### config.mk
export PLATFORM = ihp-sg13g2
export DESIGN_NAME = obstacle_scheduler_flat
export DESIGN_NICKNAME = d
export VERILOG_FILES = /design/src/rtl/obstacle_scheduler_if.sv /design/src/rtl/obstacle_scheduler.sv /design/src/flat_wrapper.sv
export SDC_FILE = /design/constraint.sdc
export NUM_CORES = 1
export LEC_CHECK = 0
export BUFFER_PORTS_ARGS = -buffer_cell sg13g2_buf_1
export CELL_PAD_IN_SITES_DETAIL_PLACEMENT = 1
export CELL_PAD_IN_SITES_GLOBAL_PLACEMENT = 1
export CORE_MARGIN = 22
export CORE_UTILIZATION = 25
export CTS_BUF_LIST = sg13g2_buf_2
export CTS_CLUSTER_DIAMETER = 40
export DETAILED_ROUTE_END_ITERATION = 8
export PLACE_DENSITY = 0.51
export SLEW_MARGIN = 15
export SYNTH_ARGS = -nofsm -noshare
export SYNTH_HDL_FRONTEND = slang
export SYNTH_SLANG_ARGS = --single-unit
### constraint.sdc
create_clock -name clk -period 1.8 [get_ports clk]
set_input_delay 0.27 -clock clk [delete_from_list [all_inputs] [get_ports clk]]
set_output_delay 0.27 -clock clk [all_outputs]
set_load 0.1 [all_outputs]
### src/rtl/obstacle_scheduler_if.sv
// Handshake bundle between the obstacle scheduler and its environment:
// game control and sprite status in, launch pulses and status out.
interface obstacle_if;
  logic        step;
  logic        run;
  logic        fin_s;
  logic        fin_b;
  logic        start_s;
  logic        start_b;
  logic        kind;
  logic [15:0] spawn_cnt;
  logic        err;

  modport master (
    output step, run, fin_s, fin_b,
    input  start_s, start_b, kind, spawn_cnt, err
  );

  modport slave (
    input  step, run, fin_s, fin_b,
    output start_s, start_b, kind, spawn_cnt, err
  );
endinterface

### src/rtl/obstacle_scheduler.sv
// Cactus launch scheduler: LFSR-randomised gap in scroll steps, picks a free
// sprite, issues a one-cycle start pulse and counts launches.
module obstacle_scheduler #(
  parameter int unsigned GAP_MIN     = 120,
  parameter logic [7:0]  GAP_MASK    = 8'h7F,
  parameter logic [15:0] LFSR_SEED   = 16'hACE1,
  parameter int unsigned ACK_TIMEOUT = 15
) (
  input  logic      clk,
  input  logic      clrn,
  obstacle_if.slave bus
);
  typedef enum logic [2:0] {IDLE, GAP, PICK, FIRE, WAIT_ACK} state_t;

  localparam logic [15:0] LFSR_TAPS = 16'hB400;
  localparam logic [7:0]  ACK_LAST  = 8'(ACK_TIMEOUT - 1);

  state_t      r_state, w_state_nxt;
  logic [9:0]  r_gap_cnt, w_gap_nxt;
  logic [7:0]  r_ack_cnt, w_ack_nxt;
  logic [15:0] r_lfsr, w_lfsr_nxt;
  logic [15:0] r_spawn_cnt, w_spawn_nxt;
  logic        r_kind, w_kind_nxt;
  logic        r_start_s, w_start_s_nxt;
  logic        r_start_b, w_start_b_nxt;
  logic        r_err, w_err_nxt;
  logic [9:0]  w_gap_val;
  logic        w_pref, w_fin_pref, w_fin_other, w_fin_kind;

  function automatic logic [15:0] sat_inc16(input logic [15:0] v);
    return (v == 16'hFFFF) ? v : v + 16'd1;
  endfunction

  assign w_lfsr_nxt  = (r_lfsr >> 1) ^ (r_lfsr[0] ? LFSR_TAPS : 16'h0000);
  assign w_gap_val   = 10'(GAP_MIN) + {2'b00, r_lfsr[7:0] & GAP_MASK};
  assign w_pref      = r_lfsr[0];
  assign w_fin_pref  = w_pref ? bus.fin_b : bus.fin_s;
  assign w_fin_other = w_pref ? bus.fin_s : bus.fin_b;
  assign w_fin_kind  = r_kind ? bus.fin_b : bus.fin_s;

  always_comb begin
    w_state_nxt   = r_state;
    w_gap_nxt     = r_gap_cnt;
    w_ack_nxt     = r_ack_cnt;
    w_kind_nxt    = r_kind;
    w_spawn_nxt   = r_spawn_cnt;
    w_err_nxt     = r_err;
    w_start_s_nxt = 1'b0;
    w_start_b_nxt = 1'b0;
    // Losing run overrides everything, including a launch decided this cycle.
    if (r_state != IDLE && !bus.run) begin
      w_state_nxt = IDLE;
      w_gap_nxt   = '0;
    end else begin
      case (r_state)
        IDLE: begin
          if (bus.run) begin
            w_gap_nxt   = w_gap_val;
            w_spawn_nxt = '0;
            w_state_nxt = GAP;
          end
        end
        GAP: begin
          if (bus.step) begin
            if (r_gap_cnt <= 10'd1) begin
              w_gap_nxt   = '0;
              w_state_nxt = PICK;
            end else begin
              w_gap_nxt = r_gap_cnt - 10'd1;
            end
          end
        end
        PICK: begin
          // The pulse and count are registered here so they are visible in FIRE.
          if (w_fin_pref || w_fin_other) begin
            w_kind_nxt    = w_fin_pref ? w_pref : ~w_pref;
            w_start_b_nxt = w_fin_pref ? w_pref : ~w_pref;
            w_start_s_nxt = w_fin_pref ? ~w_pref : w_pref;
            w_spawn_nxt   = sat_inc16(r_spawn_cnt);
            w_state_nxt   = FIRE;
          end
        end
        FIRE: begin
          w_ack_nxt   = '0;
          w_state_nxt = WAIT_ACK;
        end
        WAIT_ACK: begin
          if (!w_fin_kind) begin
            w_gap_nxt   = w_gap_val;
            w_state_nxt = GAP;
          end else begin
            w_ack_nxt = r_ack_cnt + 8'd1;
            if (r_ack_cnt == ACK_LAST) begin
              w_err_nxt   = 1'b1;
              w_gap_nxt   = w_gap_val;
              w_state_nxt = GAP;
            end
          end
        end
        default: w_state_nxt = IDLE;
      endcase
    end
  end

  always_ff @(posedge clk or negedge clrn) begin
    if (!clrn) begin
      r_state     <= IDLE;
      r_gap_cnt   <= '0;
      r_ack_cnt   <= '0;
      r_lfsr      <= LFSR_SEED;
      r_spawn_cnt <= '0;
      r_kind      <= 1'b0;
      r_start_s   <= 1'b0;
      r_start_b   <= 1'b0;
      r_err       <= 1'b0;
    end else begin
      r_state     <= w_state_nxt;
      r_gap_cnt   <= w_gap_nxt;
      r_ack_cnt   <= w_ack_nxt;
      r_lfsr      <= w_lfsr_nxt;
      r_spawn_cnt <= w_spawn_nxt;
      r_kind      <= w_kind_nxt;
      r_start_s   <= w_start_s_nxt;
      r_start_b   <= w_start_b_nxt;
      r_err       <= w_err_nxt;
    end
  end

  assign bus.start_s   = r_start_s;
  assign bus.start_b   = r_start_b;
  assign bus.kind      = r_kind;
  assign bus.spawn_cnt = r_spawn_cnt;
  assign bus.err       = r_err;
endmodule

### src/flat_wrapper.sv
// flat-port wrapper written by rule: the top's interface ports become plain ports
module obstacle_scheduler_flat 
#(
  parameter int unsigned GAP_MIN     = 120,
  parameter logic [7:0]  GAP_MASK    = 8'h7F,
  parameter logic [15:0] LFSR_SEED   = 16'hACE1,
  parameter int unsigned ACK_TIMEOUT = 15
)
  (clk, clrn, bus_step, bus_run, bus_fin_s, bus_fin_b, bus_start_s, bus_start_b, bus_kind, bus_spawn_cnt, bus_err);
  obstacle_if bus_i ();
  input  logic clk;
  input  logic clrn;
  input wire logic [$bits(bus_i.step)-1:0] bus_step;
  input wire logic [$bits(bus_i.run)-1:0] bus_run;
  input wire logic [$bits(bus_i.fin_s)-1:0] bus_fin_s;
  input wire logic [$bits(bus_i.fin_b)-1:0] bus_fin_b;
  output wire logic [$bits(bus_i.start_s)-1:0] bus_start_s;
  output wire logic [$bits(bus_i.start_b)-1:0] bus_start_b;
  output wire logic [$bits(bus_i.kind)-1:0] bus_kind;
  output wire logic [$bits(bus_i.spawn_cnt)-1:0] bus_spawn_cnt;
  output wire logic [$bits(bus_i.err)-1:0] bus_err;
  assign bus_i.step = bus_step;
  assign bus_i.run = bus_run;
  assign bus_i.fin_s = bus_fin_s;
  assign bus_i.fin_b = bus_fin_b;
  assign bus_start_s = bus_i.start_s;
  assign bus_start_b = bus_i.start_b;
  assign bus_kind = bus_i.kind;
  assign bus_spawn_cnt = bus_i.spawn_cnt;
  assign bus_err = bus_i.err;
  obstacle_scheduler #(.GAP_MIN(GAP_MIN), .GAP_MASK(GAP_MASK), .LFSR_SEED(LFSR_SEED), .ACK_TIMEOUT(ACK_TIMEOUT)) u_core (.clk(clk), .clrn(clrn), .bus(bus_i));
endmodule
### ihp-sg13g2_excerpts/config.mk
# Excerpt of ihp-sg13g2/config.mk
# A value set with ?= is a default, which the design's own settings replace.
export DONT_USE_CELLS += \
sg13g2_lgcp_1 \
sg13g2_sighold \
sg13g2_slgcp_1 \
sg13g2_dfrbp_2
export IO_PLACER_V ?= Metal2
export IO_PLACER_H ?= Metal3
export CORE_MARGIN ?= 17.5
export PLACE_DENSITY ?= 0.65
export MIN_ROUTING_LAYER    ?= Metal2
export MAX_ROUTING_LAYER    ?= Metal5
### ihp-sg13g2_excerpts/tech.lef
# Excerpt of ihp-sg13g2/lef/sg13g2_tech.lef
LAYER Metal2
  TYPE ROUTING ;
  DIRECTION VERTICAL ;
  PITCH 0.48 ;
  WIDTH 0.20 ;
END Metal2
LAYER Metal3
  TYPE ROUTING ;
  DIRECTION HORIZONTAL ;
  PITCH 0.42 ;
  WIDTH 0.20 ;
END Metal3
LAYER Metal4
  TYPE ROUTING ;
  DIRECTION VERTICAL ;
  PITCH 0.48 ;
  WIDTH 0.20 ;
END Metal4
LAYER Metal5
  TYPE ROUTING ;
  DIRECTION HORIZONTAL ;
  PITCH 0.42 ;
  WIDTH 0.20 ;
END Metal5
# Excerpt of ihp-sg13g2/lef/sg13g2_stdcell.lef
SITE CoreSite
  CLASS CORE ;
  SIZE 0.48 BY 3.78 ;
END CoreSite
### ihp-sg13g2_excerpts/setRC.tcl
# Excerpt of ihp-sg13g2/setRC.tcl
# kohm/um and pF/um, for estimates until the routed wires are extracted.
set_layer_rc -layer Metal2 -resistance 2.53519E-03 -capacitance 1.69121E-04
set_layer_rc -layer Metal3 -resistance 1.54329E-03 -capacitance 1.82832E-04
set_layer_rc -layer Metal4 -resistance 6.31424E-04 -capacitance 1.66454E-04
set_layer_rc -layer Metal5 -resistance 6.84051E-04 -capacitance 8.57431E-05
set_wire_rc -signal -resistance 2.07259E-03 -capacitance 1.73072E-04
set_wire_rc -clock -resistance 2.48603E-03 -capacitance 1.44812E-04
### ihp-sg13g2_excerpts/cells.lib
/* An excerpt, not the whole library; the values are those that the flow read. It holds, for a
   selection of cell families, the type with the most total area after synthesis of the first run.
   Some cells of the worst setup path after synthesis of the first run are included. Some of that
   path's arcs have their delay table, with only the index points near the path's slews and loads.
   Everything else is left out. */
/* ihp-sg13g2/lib/sg13g2_stdcell_typ_1p20V_25C.lib */
library (sg13g2_stdcell_typ_1p20V_25C) {
  delay_model : table_lookup;
  capacitive_load_unit (1,pf);
  leakage_power_unit : "1pW";
  time_unit : "1ns";
  voltage_unit : "1V";
  input_threshold_pct_fall : 50;
  input_threshold_pct_rise : 50;
  nom_temperature : 25;
  nom_voltage : 1.2;
  output_threshold_pct_fall : 50;
  output_threshold_pct_rise : 50;
  slew_lower_threshold_pct_fall : 20;
  slew_lower_threshold_pct_rise : 20;
  slew_upper_threshold_pct_fall : 80;
  slew_upper_threshold_pct_rise : 80;
  operating_conditions (sg13g2_stdcell_typ_1p20V_25C) {
    process : 1;
    temperature : 25;
    voltage : 1.2;
  }
  lu_table_template (TIMING_DELAY_7x7ds1) {
    variable_1 : input_net_transition;
    variable_2 : total_output_net_capacitance;
  }
  cell (sg13g2_and3_1) {
    area : 12.7008;
    pin (X) {
      direction : "output";
      function : "(A*B*C)";
      max_capacitance : 0.3;
      timing () {
        related_pin : "C";
        timing_sense : positive_unate;
        timing_type : combinational;
        cell_fall (TIMING_DELAY_7x7ds1) {
          index_1 ("0.0186, 0.0966, 0.174, 0.3294");
          index_2 ("0.001, 0.0234");
          values ( \
            "0.0691248, 0.127808", \
            "0.107598, 0.167", \
            "0.133672, 0.194448", \
            "0.171955, 0.236009" \
          );
        }
      }
    }
    pin (A) {
      direction : "input";
      capacitance : 0.00253572;
    }
    pin (B) {
      direction : "input";
      capacitance : 0.00251441;
    }
    pin (C) {
      direction : "input";
      capacitance : 0.00252248;
    }
  }
  cell (sg13g2_buf_4) {
    area : 14.5152;
    pin (X) {
      direction : "output";
      function : "A";
      max_capacitance : 1.2;
      timing () {
        related_pin : "A";
        timing_sense : positive_unate;
        timing_type : combinational;
        cell_fall (TIMING_DELAY_7x7ds1) {
          index_1 ("0.0186, 0.0966, 0.174");
          index_2 ("0.001, 0.0936");
          values ( \
            "0.0624446, 0.126646", \
            "0.0998451, 0.165055", \
            "0.124525, 0.191821" \
          );
        }
      }
    }
    pin (A) {
      direction : "input";
      capacitance : 0.00370215;
    }
  }
  cell (sg13g2_dfrbpq_1) {
    area : 48.9888;
    cell_leakage_power : 510.516;
    pin (Q) {
      direction : "output";
      function : "IQ";
      max_capacitance : 0.3;
      timing () {
        related_pin : "CLK";
        timing_sense : non_unate;
        timing_type : rising_edge;
        cell_rise (TIMING_DELAY_7x7ds1) {
          index_1 ("0.0186, 0.0966, 0.174");
          index_2 ("0.0648, 0.108, 0.18");
          values ( \
            "0.336742, 0.456284, 0.655461", \
            "0.374646, 0.494267, 0.693571", \
            "0.400172, 0.519756, 0.718981" \
          );
        }
      }
    }
    pin (CLK) {
      direction : "input";
      capacitance : 0.00276968;
    }
    pin (D) {
      direction : "input";
      capacitance : 0.00141962;
    }
    pin (RESET_B) {
      direction : "input";
      capacitance : 0.00508666;
    }
    ff (IQ,IQN) {
      clear : "RESET_B'";
      clocked_on : "CLK";
      next_state : "D";
    }
  }
  cell (sg13g2_nand3_1) {
    area : 9.072;
    cell_leakage_power : 87.1848;
    pin (Y) {
      direction : "output";
      function : "!(A*B*C)";
      max_capacitance : 0.3;
    }
    pin (A) {
      direction : "input";
      capacitance : 0.00287977;
    }
    pin (B) {
      direction : "input";
      capacitance : 0.00300949;
    }
    pin (C) {
      direction : "input";
      capacitance : 0.00297917;
    }
  }
  cell (sg13g2_nand4_1) {
    area : 10.8864;
    pin (Y) {
      direction : "output";
      function : "!(A*B*C*D)";
      max_capacitance : 0.3;
      timing () {
        related_pin : "C";
        timing_sense : negative_unate;
        timing_type : combinational;
        cell_fall (TIMING_DELAY_7x7ds1) {
          index_1 ("0.174, 0.3294, 0.6408, 1.263");
          index_2 ("0.001, 0.0234");
          values ( \
            "0.122763, 0.31317", \
            "0.149237, 0.359991", \
            "0.184844, 0.43981", \
            "0.231357, 0.56474" \
          );
        }
      }
      timing () {
        related_pin : "D";
        timing_sense : negative_unate;
        timing_type : combinational;
        cell_fall (TIMING_DELAY_7x7ds1) {
          index_1 ("0.0186, 0.0966, 0.174");
          index_2 ("0.001, 0.0234");
          values ( \
            "0.0829563, 0.26089", \
            "0.108794, 0.289985", \
            "0.1265, 0.313436" \
          );
        }
      }
    }
    pin (A) {
      direction : "input";
      capacitance : 0.00287103;
    }
    pin (B) {
      direction : "input";
      capacitance : 0.00301034;
    }
    pin (C) {
      direction : "input";
      capacitance : 0.00302907;
    }
    pin (D) {
      direction : "input";
      capacitance : 0.00299934;
    }
  }
  cell (sg13g2_nor2_1) {
    area : 7.2576;
    cell_leakage_power : 82.9235;
    pin (Y) {
      direction : "output";
      function : "!(A+B)";
      max_capacitance : 0.3;
    }
    pin (A) {
      direction : "input";
      capacitance : 0.00304068;
    }
    pin (B) {
      direction : "input";
      capacitance : 0.00291906;
    }
  }
  cell (sg13g2_nor3_2) {
    area : 16.3296;
    pin (Y) {
      direction : "output";
      function : "!(A+B+C)";
      max_capacitance : 0.6;
      timing () {
        related_pin : "A";
        timing_sense : negative_unate;
        timing_type : combinational;
        cell_rise (TIMING_DELAY_7x7ds1) {
          index_1 ("0.0186, 0.0966, 0.174");
          index_2 ("0.001, 0.0468");
          values ( \
            "0.0698204, 0.274513", \
            "0.0948904, 0.301871", \
            "0.109775, 0.323608" \
          );
        }
      }
    }
    pin (A) {
      direction : "input";
      capacitance : 0.00575969;
    }
    pin (B) {
      direction : "input";
      capacitance : 0.0057518;
    }
    pin (C) {
      direction : "input";
      capacitance : 0.00557185;
    }
  }
  cell (sg13g2_o21ai_1) {
    area : 9.072;
    cell_leakage_power : 126.64;
    pin (Y) {
      direction : "output";
      function : "!((A1+A2)*B1)";
      max_capacitance : 0.3;
    }
    pin (A1) {
      direction : "input";
      capacitance : 0.00337155;
    }
    pin (A2) {
      direction : "input";
      capacitance : 0.0033406;
    }
    pin (B1) {
      direction : "input";
      capacitance : 0.00320963;
    }
  }
}
Yosys cells after proc, flatten, opt, wreduce, memory -nomap -nowiden
Cells that the tools add are included.
{"block": "op_classes", "add_sub_neg": 4, "order_cmp": 1, "n_eq_ne": 15, "n_mux": 33, "n_bitwise": 3, "reduce_logical": 14}
{"operator": "$mux W16", "count": 4}
{"operator": "$mux W10", "count": 6}
{"operator": "$pmux W16 S2", "count": 1}
{"operator": "$pmux W10 S3", "count": 1}
{"operator": "$mux W3", "count": 7}
{"operator": "$add A16 B1 Y16 const B", "count": 1}
{"operator": "$eq A16 B16 Y1 const B", "count": 1}
{"operator": "$pmux W8 S2", "count": 1}
{"operator": "$xor A15 B16 Y16", "count": 1}
{"operator": "$pmux W3 S5", "count": 1}
{"operator": "$mux W1", "count": 11}
{"operator": "$le A10 B1 Y1 const B", "count": 1}
{"operator": "$reduce_and A5 Y1", "count": 2}
{"operator": "$sub A10 B1 Y10 const B", "count": 1}
{"operator": "$add A7 B7 Y8 const A", "count": 1}
{"operator": "$add A8 B1 Y8 const B", "count": 1}
{"operator": "$eq A8 B4 Y1 const B", "count": 1}
{"operator": "$mux W8", "count": 1}
{"operator": "$reduce_and A4 Y1", "count": 2}
{"operator": "$eq A3 B2 Y1 const B", "count": 2}
{"operator": "$ne A3 B1 Y1 const B", "count": 2}
{"operator": "$ne A3 B2 Y1 const B", "count": 2}
{"operator": "$reduce_and A3 Y1", "count": 2}
{"operator": "$ne A2 B1 Y1 const B", "count": 2}
{"operator": "other kinds (12)", "count": 15}
{"block": "totals", "register_bits": 57, "in_bits": 6, "output_inout_bits": 20, "elab_cells": 79}

Longest topological paths before layout
Gate-level depths: netlist of the first run.
{"block": "logic_depth", "depth_word": 5, "depth_mapped": 7, "ltp_nobuf": 5}

Worst setup path before layout of the first run
OpenSTA, ideal clock, no wires.
{"block": "synth_timing", "path_kind": "register -> register", "startpoint": "reg u_core.r_spawn_cnt[2], in the netlist u_core.bus.spawn_cnt[2]", "endpoint": "reg u_core.r_spawn_cnt[14], in the netlist u_core.bus.spawn_cnt[14]", "setup_time_ps": 118, "t_arrival_ps": 1407, "t_required_ps": 1682, "setup_slack_ps": 275, "path_stages_with_launch": 7, "n_path_buf": 1, "synth_period_minus_slack_ps": 1525, "path_cell_list": "dfrbpq_1 nand4_1 buf_4 nor3_2 and4_2 nand4_1 and3_1"}
{"block": "synth_between", "elab_chain_len": 4, "elab_cells_between_ends": 7, "classes_between": "1 x add/sub; 2 x eq/ne; 3 x mux; 1 x reduce/logical"}
{"element": "start: declaration", "line_no": "obstacle_scheduler.sv:22", "rtl": "logic [15:0] r_spawn_cnt, w_spawn_nxt;"}
{"element": "start signal: assignment", "line_no": "obstacle_scheduler.sv:121", "rtl": "r_spawn_cnt <= w_spawn_nxt;"}
{"element": "$add A16 B1 Y16", "line_no": "obstacle_scheduler.sv:31", "rtl": "return (v == 16'hFFFF) ? v : v + 16'd1;"}
{"element": "$mux W16", "line_no": "obstacle_scheduler.sv:31"}
{"element": "$mux W16", "line_no": "obstacle_scheduler.sv:75", "rtl": "if (w_fin_pref || w_fin_other) begin"}
{"element": "$pmux W16 S2", "line_no": "obstacle_scheduler.sv:55", "rtl": "case (r_state)"}
Several ways; a longest one is shown, not always the timed one. The select of a mux whose other input is x is not followed.
A chain may end at the register's enable or synchronous reset.

Worst setup path in the final report of the first run
{"block": "layout_timing", "startpoint": "reg u_core.r_spawn_cnt[0], in the netlist u_core.bus.spawn_cnt[0]", "endpoint": "reg u_core.r_spawn_cnt[3], in the netlist u_core.bus.spawn_cnt[3]"}
The elaborated chain is that of the path after synthesis.

Use of the excerpt's cells after synthesis of the first run
{"cell": "dfrbpq_1", "count": 57, "total_area_um2": 2792.4}
{"cell": "o21ai_1", "count": 29, "total_area_um2": 263.1}
{"cell": "nand3_1", "count": 27, "total_area_um2": 244.9}
{"cell": "nor2_1", "count": 24, "total_area_um2": 174.2}
{"cell": "nand4_1", "count": 14, "total_area_um2": 152.4}
{"cell": "and3_1", "count": 6, "total_area_um2": 76.2}
{"cell": "nor3_2", "count": 3, "total_area_um2": 49.0}
{"cell": "buf_4", "count": 1, "total_area_um2": 14.5}
{"cell": "types not in the excerpt (24)", "count": 157, "total_area_um2": 1527.6}
{"cell": "total", "count": 318, "total_area_um2": 5294.3}

Worst setup path after synthesis of the first run, arc by arc
OpenSTA, ideal clock, no wires.
{"block": "synth_path_start", "path_kind": "register -> register", "launch_clk_at_ns": 0.0000}
{"cell": "dfrbpq_1", "arc": "CLK to Q", "edges": "rise to rise", "input_slew_ns": 0.0000, "fanout": 6, "load_cap_pF": 0.1147, "cell_delay_ns": 0.4658}
{"cell": "nand4_1", "arc": "C to Y", "edges": "rise to fall", "input_slew_ns": 0.4693, "fanout": 1, "load_cap_pF": 0.0036, "cell_delay_ns": 0.1914}
{"cell": "buf_4", "arc": "A to X", "edges": "fall to fall", "input_slew_ns": 0.1426, "fanout": 7, "load_cap_pF": 0.0237, "cell_delay_ns": 0.1308}
{"cell": "nor3_2", "arc": "A to Y", "edges": "fall to rise", "input_slew_ns": 0.0373, "fanout": 6, "load_cap_pF": 0.0169, "cell_delay_ns": 0.1471}
{"cell": "and4_2", "arc": "C to X", "edges": "rise to rise", "input_slew_ns": 0.1570, "fanout": 5, "load_cap_pF": 0.0146, "cell_delay_ns": 0.2412}
{"cell": "nand4_1", "arc": "D to Y", "edges": "rise to fall", "input_slew_ns": 0.0656, "fanout": 1, "load_cap_pF": 0.0025, "cell_delay_ns": 0.1103}
{"cell": "and3_1", "arc": "C to X", "edges": "fall to fall", "input_slew_ns": 0.1312, "fanout": 1, "load_cap_pF": 0.0014, "cell_delay_ns": 0.1204}
{"block": "synth_path_end", "t_arrival_ns": 1.4071, "t_required_ns": 1.6820, "setup_slack_ns": 0.2749}

==> flow_summary_export.csv, run 1 <==
group,metric,value,unit
clock_network,cts_root_buf,"buf_2",
floorplan,n_tap_cell,0,
finish,fillers,1543,
routing,vias_per_cell,6.53,
critical_path,critPathKind,"flop to flop",
floorplan,row_count,38,
finish,area_growth,8.26,%
finish,final_cells,376,
power,swShare,27.7,%
timing,relSlewSlack,82.7,%
power,p_int,2.30,mW
routing,wl_per_cell,28.6,um
grt,grt_first_pass_wirelength,17000,um
routing,dr.pass1.iters,4,
synth,synthesis.nets,324,
timing,hold_viol,0,
critical_path,cp_max_fo,8,
clock_network,postCtsSetupBuffers,0,
timing,setup_tns,0,ns
critical_path,crit_required,1.99,ns
clock_network,insertion_delay,0.32,ns
grt,grt_start_max_net_pins,17,
power,total_power,3.18,mW
clock_network,clk_pin_slew_worst_paths,0.06,ns
synth,seq_area_frac_synth,52.7,%
grt,grt_pass1_vias,2621,
floorplan,die_area,35900,sq um
timing,max_freq,733,MHz
timing,fin_hold_ws,0.147,ns
critical_path,cp-end-kind,"flop",
grt,grt_antenna_before_repair,0,
grt,grt_overflow,0,
clock_network,clock_sinks,57,
power,power_frac_comb,21.8,%
power,cellLeakagePower,930,nW
placement,portBuffers,25,
power,clkPwrFrac,16.2,%
finish,fin_area,5730,sq um
placement,place_area,5540,sq um
critical_path,ff2ff_setup_slack,0.44,ns
status,violations,"fanout limit",
clock_network,cts_tree,"built",
routing,vias,2454,
timing,min_period,1.36,ns
synth,synth-seq-cells,57,
placement,placed_cells,352,
floorplan,io_pins,26,
flow_run,drv_cap,0,
clock_network,cts_resized,0,
timing,worst_pin_slew,0.434,ns
timing,setup_viol,0,
synth,post_synth.cell_area_avg,16.6,sq um
routing,totalWireLength,10800,um
power,seqPwrFrac,62.0,%
grt,track_usage,4.16,%
timing,fin_crit_sh,75.7,%
status,status,"finished, violations left",
floorplan,dieHeight,190,um
power,power.switching,881,uW
critical_path,worst_setup_path_start_kind,"flop",
synth,synth_cells,318,
floorplan,die_w,190,um
finish,n_antenna_cell,0,
synth,ys_warn_count,1,
critical_path,cp.arrival,1.55,ns
routing,drcViolationCount,0,
synth,ys_types,32,
placement,dp_hpwl,7980,um
floorplan,fp.coreArea,20900,sq um
finish,final_layout_size_suffix_gt1_share,6.91,%
synth,syn_area,5290,sq um
finish,final_nets,377,
timing,drv_fanout,1,
hold_path,hp-class,"input port to flop",
clock_network,clockBufferDepth,2,
clock_network,htreeDepth,4,
timing,rsz0062_at_grt,"no",
power,pwr_density_cell,556,nW/um^2
timing,maxSlewViolCount,0,
routing,ant_nets,0,
routing,drtIter0Drc,94,
power,ir_drop,0.00334,V
clock_network,cts_buffers,17,
placement,gp_congestion,0.476,
clock_network,ctsHoldBuffers,0,
timing,fin_skew,0.0142,ns
floorplan,start_util,25.3,%
## final timing paths
path,start,endpoint,cells past startpoint
max in group asynchronous,clrn,u_core.bus.spawn_cnt[10],3
worst max register to register,u_core.bus.spawn_cnt[0],u_core.bus.spawn_cnt[3],6
worst max-delay path,u_core.bus.spawn_cnt[0],u_core.bus.spawn_cnt[3],6
worst min-delay path,bus_fin_s,u_core.bus.start_b,2
min in group asynchronous,clrn,u_core.r_lfsr[14],1
worst min register to register,u_core.r_lfsr[9],u_core.r_lfsr[8],0
## placed cells by master, fill, tap and decap left out, drive strengths merged, types with 4 or more instances in the layout
cell | synthesis | routed
and2 | 17 | 17
nor2 | 25 | 25
and3 | 6 | 6
nand3 | 27 | 27
nor3 | 15 | 15
nor4 | 6 | 6
nand3b | 5 | 5
xnor2 | 5 | 5
buf | 15 | 66
nand4 | 14 | 14
dfrbpq | 57 | 57
nand2 | 24 | 24
nand2b | 4 | 4
o21ai | 29 | 29
inv | 18 | 25
a21o | 10 | 10
nor2b | 5 | 5
mux2 | 5 | 5
a21oi | 12 | 12
and4 | 5 | 5
## through the flow
step | util (%) | setup WS, ns
after global routing | 27.4 | 0.299
final | 27.4 | 0.437
after detailed placement | 26.5 | 0.390
after global placement | 26.5 | 0.407
after floorplan | - | 0.275
after CTS | 27.4 | 0.422
## registers in the layout, summed over array words and instances, names as in the netlist
signal and flops:
u_core.bus.err 1, u_core.bus.kind 1, u_core.bus.spawn_cnt 16, u_core.bus.start_b 1
u_core.bus.start_s 1, u_core.r_ack_cnt 8, u_core.r_gap_cnt 10, u_core.r_lfsr 16
u_core.r_state 3
## synth_stat cells, drive strengths merged
library cell | instances | share of area, %
xnor2 | 5 | 1.4
and3 | 6 | 1.4
or2 | 2 | 0.34
nor3 | 15 | 3.0
or4 | 2 | 0.55
and4 | 5 | 1.4
a221oi | 1 | 0.27
a21o | 10 | 2.4
buf | 15 | 2.5
nand2b | 4 | 0.69
a22oi | 3 | 0.61
nor2 | 25 | 3.5
and2 | 17 | 2.9
nand2 | 24 | 3.3
dfrbpq | 57 | 53
nand4 | 14 | 2.9
a21oi | 12 | 2.2
mux2 | 5 | 1.7
nand3b | 5 | 1.2
xor2 | 3 | 0.82
nor2b | 5 | 0.86
or3 | 3 | 0.72
o21ai | 29 | 5.0
nor4 | 6 | 1.2
nand3 | 27 | 4.6
inv | 18 | 1.9
## logic make-up (layout without fill, tap and decap cells)
group	Yosys count	in the layout	synth area share, %
AO/OA/AOI/OAI	55	55	10.4
multiplexers	5	5	1.71
flip-flops	57	57	52.7
buffers and inverters	33	91	4.32
AND/OR/NAND/NOR	160	160	28.6
XOR/XNOR	8	8	2.19
## layer usage
metal   track usage (%)  wire length, um  share of wire [%]
Metal2             9.85             5720                 53
Metal3             7.09             4970                 46
Metal4                0               74               0.69
Metal5                0                0                  0
## critical path, stage by stage, from the launching register on
cell and delay [ns]:
dfrbpq_1 0.25, nand4_1 0.21, nor3_2 0.24, and2_1 0.16
buf_1 0.17, o21ai_1 0.11, a22oi_1 0.10
## area by class of cell
type / instances / area [sq um] / share of cell area, %
Sequential cell: 57 / 2790 / 48.7
Multi-Input combinational cell: 228 / 2270 / 39.7
Timing Repair Buffer: 49 / 376 / 6.55
Clock buffer: 17 / 154 / 2.69
Inverter: 18 / 98.0 / 1.71
Clock inverter: 7 / 38.1 / 0.665
## power by group through the flow
stage	clock, mW	combinational [mW]	sequential, mW
after floorplan	0	0.448	2.04
after global routing	0.598	0.777	1.98
after global placement	0	0.700	2.00
final	0.515	0.695	1.97
after detailed placement	0	0.707	2.00
after CTS	0.547	0.708	1.97
Note: power is estimated with default switching activity, not from simulation.
==> run 2: changes to the inputs <==
- PLACE_DENSITY: 0.51 -> 0.53
- clock period: 1.8 -> 1.15 ns (I/O delays scaled with it)
==> run 2 against run 1 <==
The flow finishes with violations (fanout limit, setup timing). Clock-buffer cell count grew 8. Sequential cell count is the same. First-iteration DRC count shrank 12%. Sequential share of layout area shrank 6.9 points. Worst hold slack lost 0.021 ns. Via count grew 10%. Wire length grew 11%. Worst setup slack lost 0.45 ns. Power grew 76%. Combinational power grew 130%. Critical endpoint is now u_core.bus.spawn_cnt[13].
==> flow_summary_export.csv, run 2 (synthesis results as in run 1) <==
group,metric,value,unit
timing,hold_viol,0,
grt,grt_pass1_vias,2887,
placement,portBuffers,25,
power,ir_drop,0.00690,V
finish,area_growth,27.5,%
timing,drv_fanout,1,
power,clkPwrFrac,17.0,%
finish,final_cell_mix,"buf_1, buf_2, dfrbpq_1",
clock_network,cts_tree,"built",
critical_path,cp-end-kind,"flop",
finish,multi_input_area,2380,sq um
floorplan,start_util,25.3,%
finish,final_nets,457,
hold_path,hp-class,"input port to flop",
routing,totalWireLength,12000,um
timing,fin_skew,0.0160,ns
finish,finalCoreUtilization,32.3,%
finish,n_antenna_cell,0,
timing,fin_hold_ws,0.126,ns
floorplan,fp.coreArea,20900,sq um
clock_network,cts_buffers,17,
power,swShare,27.2,%
finish,fin_area,6750,sq um
critical_path,cp_max_fo,4,
clock_network,htreeDepth,4,
floorplan,die_area,35900,sq um
critical_path,crit_family,"simple AND/OR/NAND/NOR gates",
placement,place_area,6110,sq um
timing,fin_ws,-0.0118,ns
power,power_frac_comb,28.7,%
floorplan,n_tap_cell,0,
critical_path,slowest_delay,0.24,ns
clock_network,clock_sinks,57,
power,pwr_density_cell,831,nW/um^2
power,seqPwrFrac,54.3,%
floorplan,die_w,190,um
routing,wl_per_cell,25.8,um
finish,final_cells,464,
timing,fin_crit_sh,101,%
critical_path,worst-path-stages,7,
grt,grt_start_max_net_pins,17,
grt,grt_overflow,0,
grt,track_usage,4.52,%
grt,grt_antenna_before_repair,0,
routing,dr_wl_metal4,115,um
routing,dr.pass1.iters,4,
placement,dp_hpwl,8810,um
power,cellLeakagePower,870,nW
finish,fillers,1549,
timing,maxSlewViolCount,0,
finish,final_common_cell,"buf_1",
clock_network,insertion_delay,0.32,ns
routing,drtIter0Drc,83,
timing,max_freq,861,MHz
timing,setup_viol,1,
power,power.switching,1.53,mW
floorplan,dieHeight,190,um
critical_path,crit_chain,"nand4_1 > buf_4 > nor3_2 > and4_2 > buf_1 > and3_1 > nor3_1",
routing,ant_nets,0,
status,violations,"fanout limit, setup timing",
routing,route.metal3.wl,5020,um
placement,post-place-ws,-0.0863,ns
status,status,"finished, violations left",
timing,relSlewSlack,83.1,%
timing,min_period,1.16,ns
placement,gp_congestion,0.479,
critical_path,crit_slowest_cell,"and4_2",
finish,final_layout_size_suffix_gt1_share,25.6,%
routing,drt-metal2-wl,6820,um
routing,vias,2704,
critical_path,crit_required,1.35,ns
critical_path,critical_path_buf_inv_count,2,
placement,placed_cells,409,
critical_path,cp.arrival,1.36,ns
clock_network,cts_root_buf,"buf_2",
routing,drcViolationCount,0,
critical_path,worst_setup_path_start_kind,"flop",
clock_network,clk_pin_slew_worst_paths,0.06,ns
floorplan,io_pins,26,
critical_path,critPathKind,"flop to flop",
timing,worst_pin_slew,0.424,ns
timing,rsz0062_at_grt,"yes",
grt,grt_first_pass_wirelength,18800,um
floorplan,row_count,38,
flow_run,drv_cap,0,
hold_path,min_path_cells,3,
power,p_int,4.08,mW
clock_network,clockBufferDepth,2,
critical_path,ff2ff_path_depth,7,
finish,seq_area,2830,sq um
routing,vias_per_cell,5.83,
[run 2: cell types whose count changed in the layout (fill, tap and decap cells not counted), sizes merged]
cell  before  now
buf       66  154
[run 2: cell type report]
class | count | share of cell area (%)
flip-flops and latches | 57 | 41.8
multi-input cells | 228 | 35.2
repair buffers | 129 | 17.5
clock buffers | 25 | 3.36
inverters | 18 | 1.45
clock inverters | 7 | 0.564
[run 2: what timing repair did]
item	4_1_cts	5_1_grt
hold buffers	0	0
setup buffers	3	23
setup endpoints to repair	21	34
gates resized for setup	6	32
pin swaps	8	28
[run 2: per-stage QoR]
| step | TNS (ns) | power (mW) |
|---|---|---|
| 2_1_floorplan | -0.928 | 3.94 |
| 3_3_place_gp | -0.176 | 4.45 |
| 3_5_place_dp | -0.835 | 4.47 |
| 4_1_cts | -0.00680 | 5.43 |
| 5_1_grt | -0.911 | 5.91 |
| 6_report | -0.0118 | 5.61 |
[run 2: worst reg2reg max path, delay by kind of cell (launching register included)]
| family | cells | stage delay (ns) |
|---|---|---|
| and+or+nand+nor | 5 | 0.64 |
| buffers and inverters | 2 | 0.21 |
| DFF | 1 | 0.20 |
[run 2: path summary, 6_finish.rpt]
path / start / to / slack, ns
min reg2reg: u_core.r_lfsr[7] / u_core.r_lfsr[6] / 0.20
max reg2reg: u_core.bus.spawn_cnt[1] / u_core.bus.spawn_cnt[13] / -0.01
max: u_core.bus.spawn_cnt[1] / u_core.bus.spawn_cnt[13] / -0.01
max in group asynchronous: clrn / u_core.bus.spawn_cnt[2] / 0.69
min: bus_fin_s / u_core.bus.start_b / 0.13
min in group asynchronous: clrn / u_core.r_lfsr[11] / 0.14
[run 2: power groups by stage]
stage / clock, mW / sequential [mW] / combinational, mW
after floorplan: 0 / 3.20 / 0.740
after global placement: 0 / 3.07 / 1.37
after detailed placement: 0 / 3.08 / 1.39
after CTS: 0.988 / 3.04 / 1.40
after global routing: 1.08 / 3.06 / 1.77
final: 0.955 / 3.05 / 1.61
[run 2: layer usage]
layer | vias up | GRT usage, % | share of wire (%)
Metal1 | 1442 | - | -
Metal2 | 1233 | 11.5 | 57
Metal3 | 27 | 7.06 | 42
Metal4 | 2 | 0 | 0.96
Metal5 | - | 0 | 0.22
==> run 3: changes to the inputs <==
- CORE_ASPECT_RATIO: default -> 0.5
- RECOVER_POWER: default -> 100
==> run 3 against run 2 <==
The flow finishes with violations (fanout limit). Non-clock buffer count unchanged. Maximum frequency up 2.5%. Die area increased by 2.2%. Largest power group unchanged. Final area fell by 1.5%. Critical path type unchanged. Sequential cell count unchanged. Largest cell class unchanged.
==> flow_summary_export.csv, run 3 (synthesis results as in run 1) <==
group,metric,value,unit
status,status,"finished, violations left",
status,violations,"fanout limit",
routing,highest_layer,"Metal4",
power,clkPwrFrac,16.9,%
timing,fin_hold_ws,0.115,ns
hold_path,min_path_cells,3,
finish,final_nets,457,
routing,vias,2735,
timing,min_period,1.13,ns
timing,fin_skew,0.0134,ns
routing,route.metal3.wl,5100,um
placement,gp_congestion,0.471,
grt,grt_first_pass_wirelength,18400,um
clock_network,cts_root_buf,"buf_2",
routing,vias_per_cell,5.91,
timing,rsz0062_at_grt,"yes",
timing,setup_tns,0,ns
timing,maxSlewViolCount,0,
power,pwr_density_cell,835,nW/um^2
clock_network,cts_buffers,17,
clock_network,clockBufferDepth,2,
critical_path,cp.arrival,1.34,ns
timing,worst_pin_slew,0.428,ns
timing,hold_viol,0,
flow_run,drv_cap,0,
critical_path,crit_required,1.35,ns
floorplan,die_area,36700,sq um
power,cellLeakagePower,882,nW
floorplan,row_count,27,
grt,grt_start_max_net_pins,17,
routing,drtIter0Drc,93,
power,p_int,4.01,mW
floorplan,die_w,250,um
critical_path,cp-end-kind,"flop",
routing,wl_per_cell,25.9,um
grt,grt_overflow,0,
power,power_frac_comb,28.0,%
grt,grt_antenna_before_repair,0,
routing,drt-metal2-wl,6760,um
finish,n_antenna_cell,0,
power,seqPwrFrac,55.1,%
clock_network,insertion_delay,0.33,ns
timing,setup_viol,0,
clock_network,clk_pin_slew_worst_paths,0.06,ns
finish,final_common_cell,"buf_1",
grt,track_usage,4.41,%
floorplan,start_util,25.3,%
clock_network,htreeDepth,4,
floorplan,n_tap_cell,0,
timing,relSlewSlack,82.9,%
floorplan,dieHeight,147,um
power,swShare,27.6,%
timing,fin_crit_sh,98.6,%
routing,ant_nets,0,
clock_network,ctsHoldBuffers,0,
critical_path,worst_setup_path_start_kind,"flop",
finish,final_layout_size_suffix_gt1_share,23.8,%
routing,dr.pass1.iters,4,
timing,max_freq,882,MHz
clock_network,clock_sinks,57,
floorplan,fp.coreArea,21000,sq um
routing,dr_wl_metal4,126,um
clock_network,cts_tree,"built",
finish,finalCoreUtilization,31.7,%
placement,place_area,6060,sq um
routing,drcViolationCount,0,
placement,portBuffers,25,
timing,drv_fanout,1,
power,power.switching,1.53,mW
critical_path,ff2ff_path_depth,6,
floorplan,io_pins,26,
critical_path,cp_max_fo,6,
routing,totalWireLength,12000,um
grt,grt_pass1_vias,2862,
placement,dp_hpwl,8730,um
critical_path,critPathKind,"flop to flop",
finish,area_growth,25.6,%
finish,fin_area,6650,sq um
hold_path,hp-class,"input port to flop",
power,ir_drop,0.00704,V
finish,final_cell_mix,"buf_1, buf_2, dfrbpq_1",
## run 3: path summary, 6_finish.rpt
check,start,endpoint,slack (ns)
max,u_core.bus.kind,u_core.r_ack_cnt[5],0.02
min,bus_fin_s,u_core.bus.start_b,0.11
max reg2reg,u_core.bus.kind,u_core.r_ack_cnt[5],0.02
min reg2reg,u_core.r_lfsr[7],u_core.r_lfsr[6],0.20
max in group asynchronous,clrn,u_core.bus.start_b,0.43
min in group asynchronous,clrn,u_core.bus.spawn_cnt[2],0.22
## run 3: cell type report
class	instances	area, sq um
clock inverter	7	38.1
inverter	18	99.8
clock buffer	24	218
multi-input combinational	228	2340
timing repair buffer	129	1120
fill	1533	14300
sequential	57	2830
## run 3: per-layer routing
metal | vias to the layer above | track usage, %
Metal1 | 1439 | -
Metal4 | 0 | 0.0846
Metal2 | 1273 | 10.9
Metal3 | 23 | 7.04
Metal5 | - | 0
## run 3: power groups by stage
stage / Combinational [mW] / Clock, mW / Sequential [mW]
floorplan: 0.740 / 0 / 3.20
global placement: 1.36 / 0 / 3.07
detailed placement: 1.40 / 0 / 3.08
CTS: 1.42 / 0.974 / 3.03
global route: 1.70 / 1.06 / 3.07
finish: 1.55 / 0.940 / 3.06
## run 3: timing repair
item	4_1_cts	5_1_grt
pin swaps	4	21
endpoints found under the setup margin	15	35
hold endpoints to repair	0	0
gates resized for setup	6	26
setup buffers	4	33
## run 3: through the flow
stage | worst slack, ns | total power, mW | cells
finish | 0.0163 | 5.55 | 463
global placement | -0.0980 | 4.43 | 395
CTS | 0.00402 | 5.43 | 430
floorplan | -0.136 | 3.94 | 318
global route | -0.0581 | 5.83 | 463
detailed placement | -0.0697 | 4.48 | 395
## run 3: worst max-delay path, stage by stage, from the launching register on
cell	delay, ns
dfrbpq_2	0.20
mux2_1	0.14
and3_2	0.17
and4_2	0.24
buf_1	0.10
nand2_1	0.08
o21ai_1	0.09
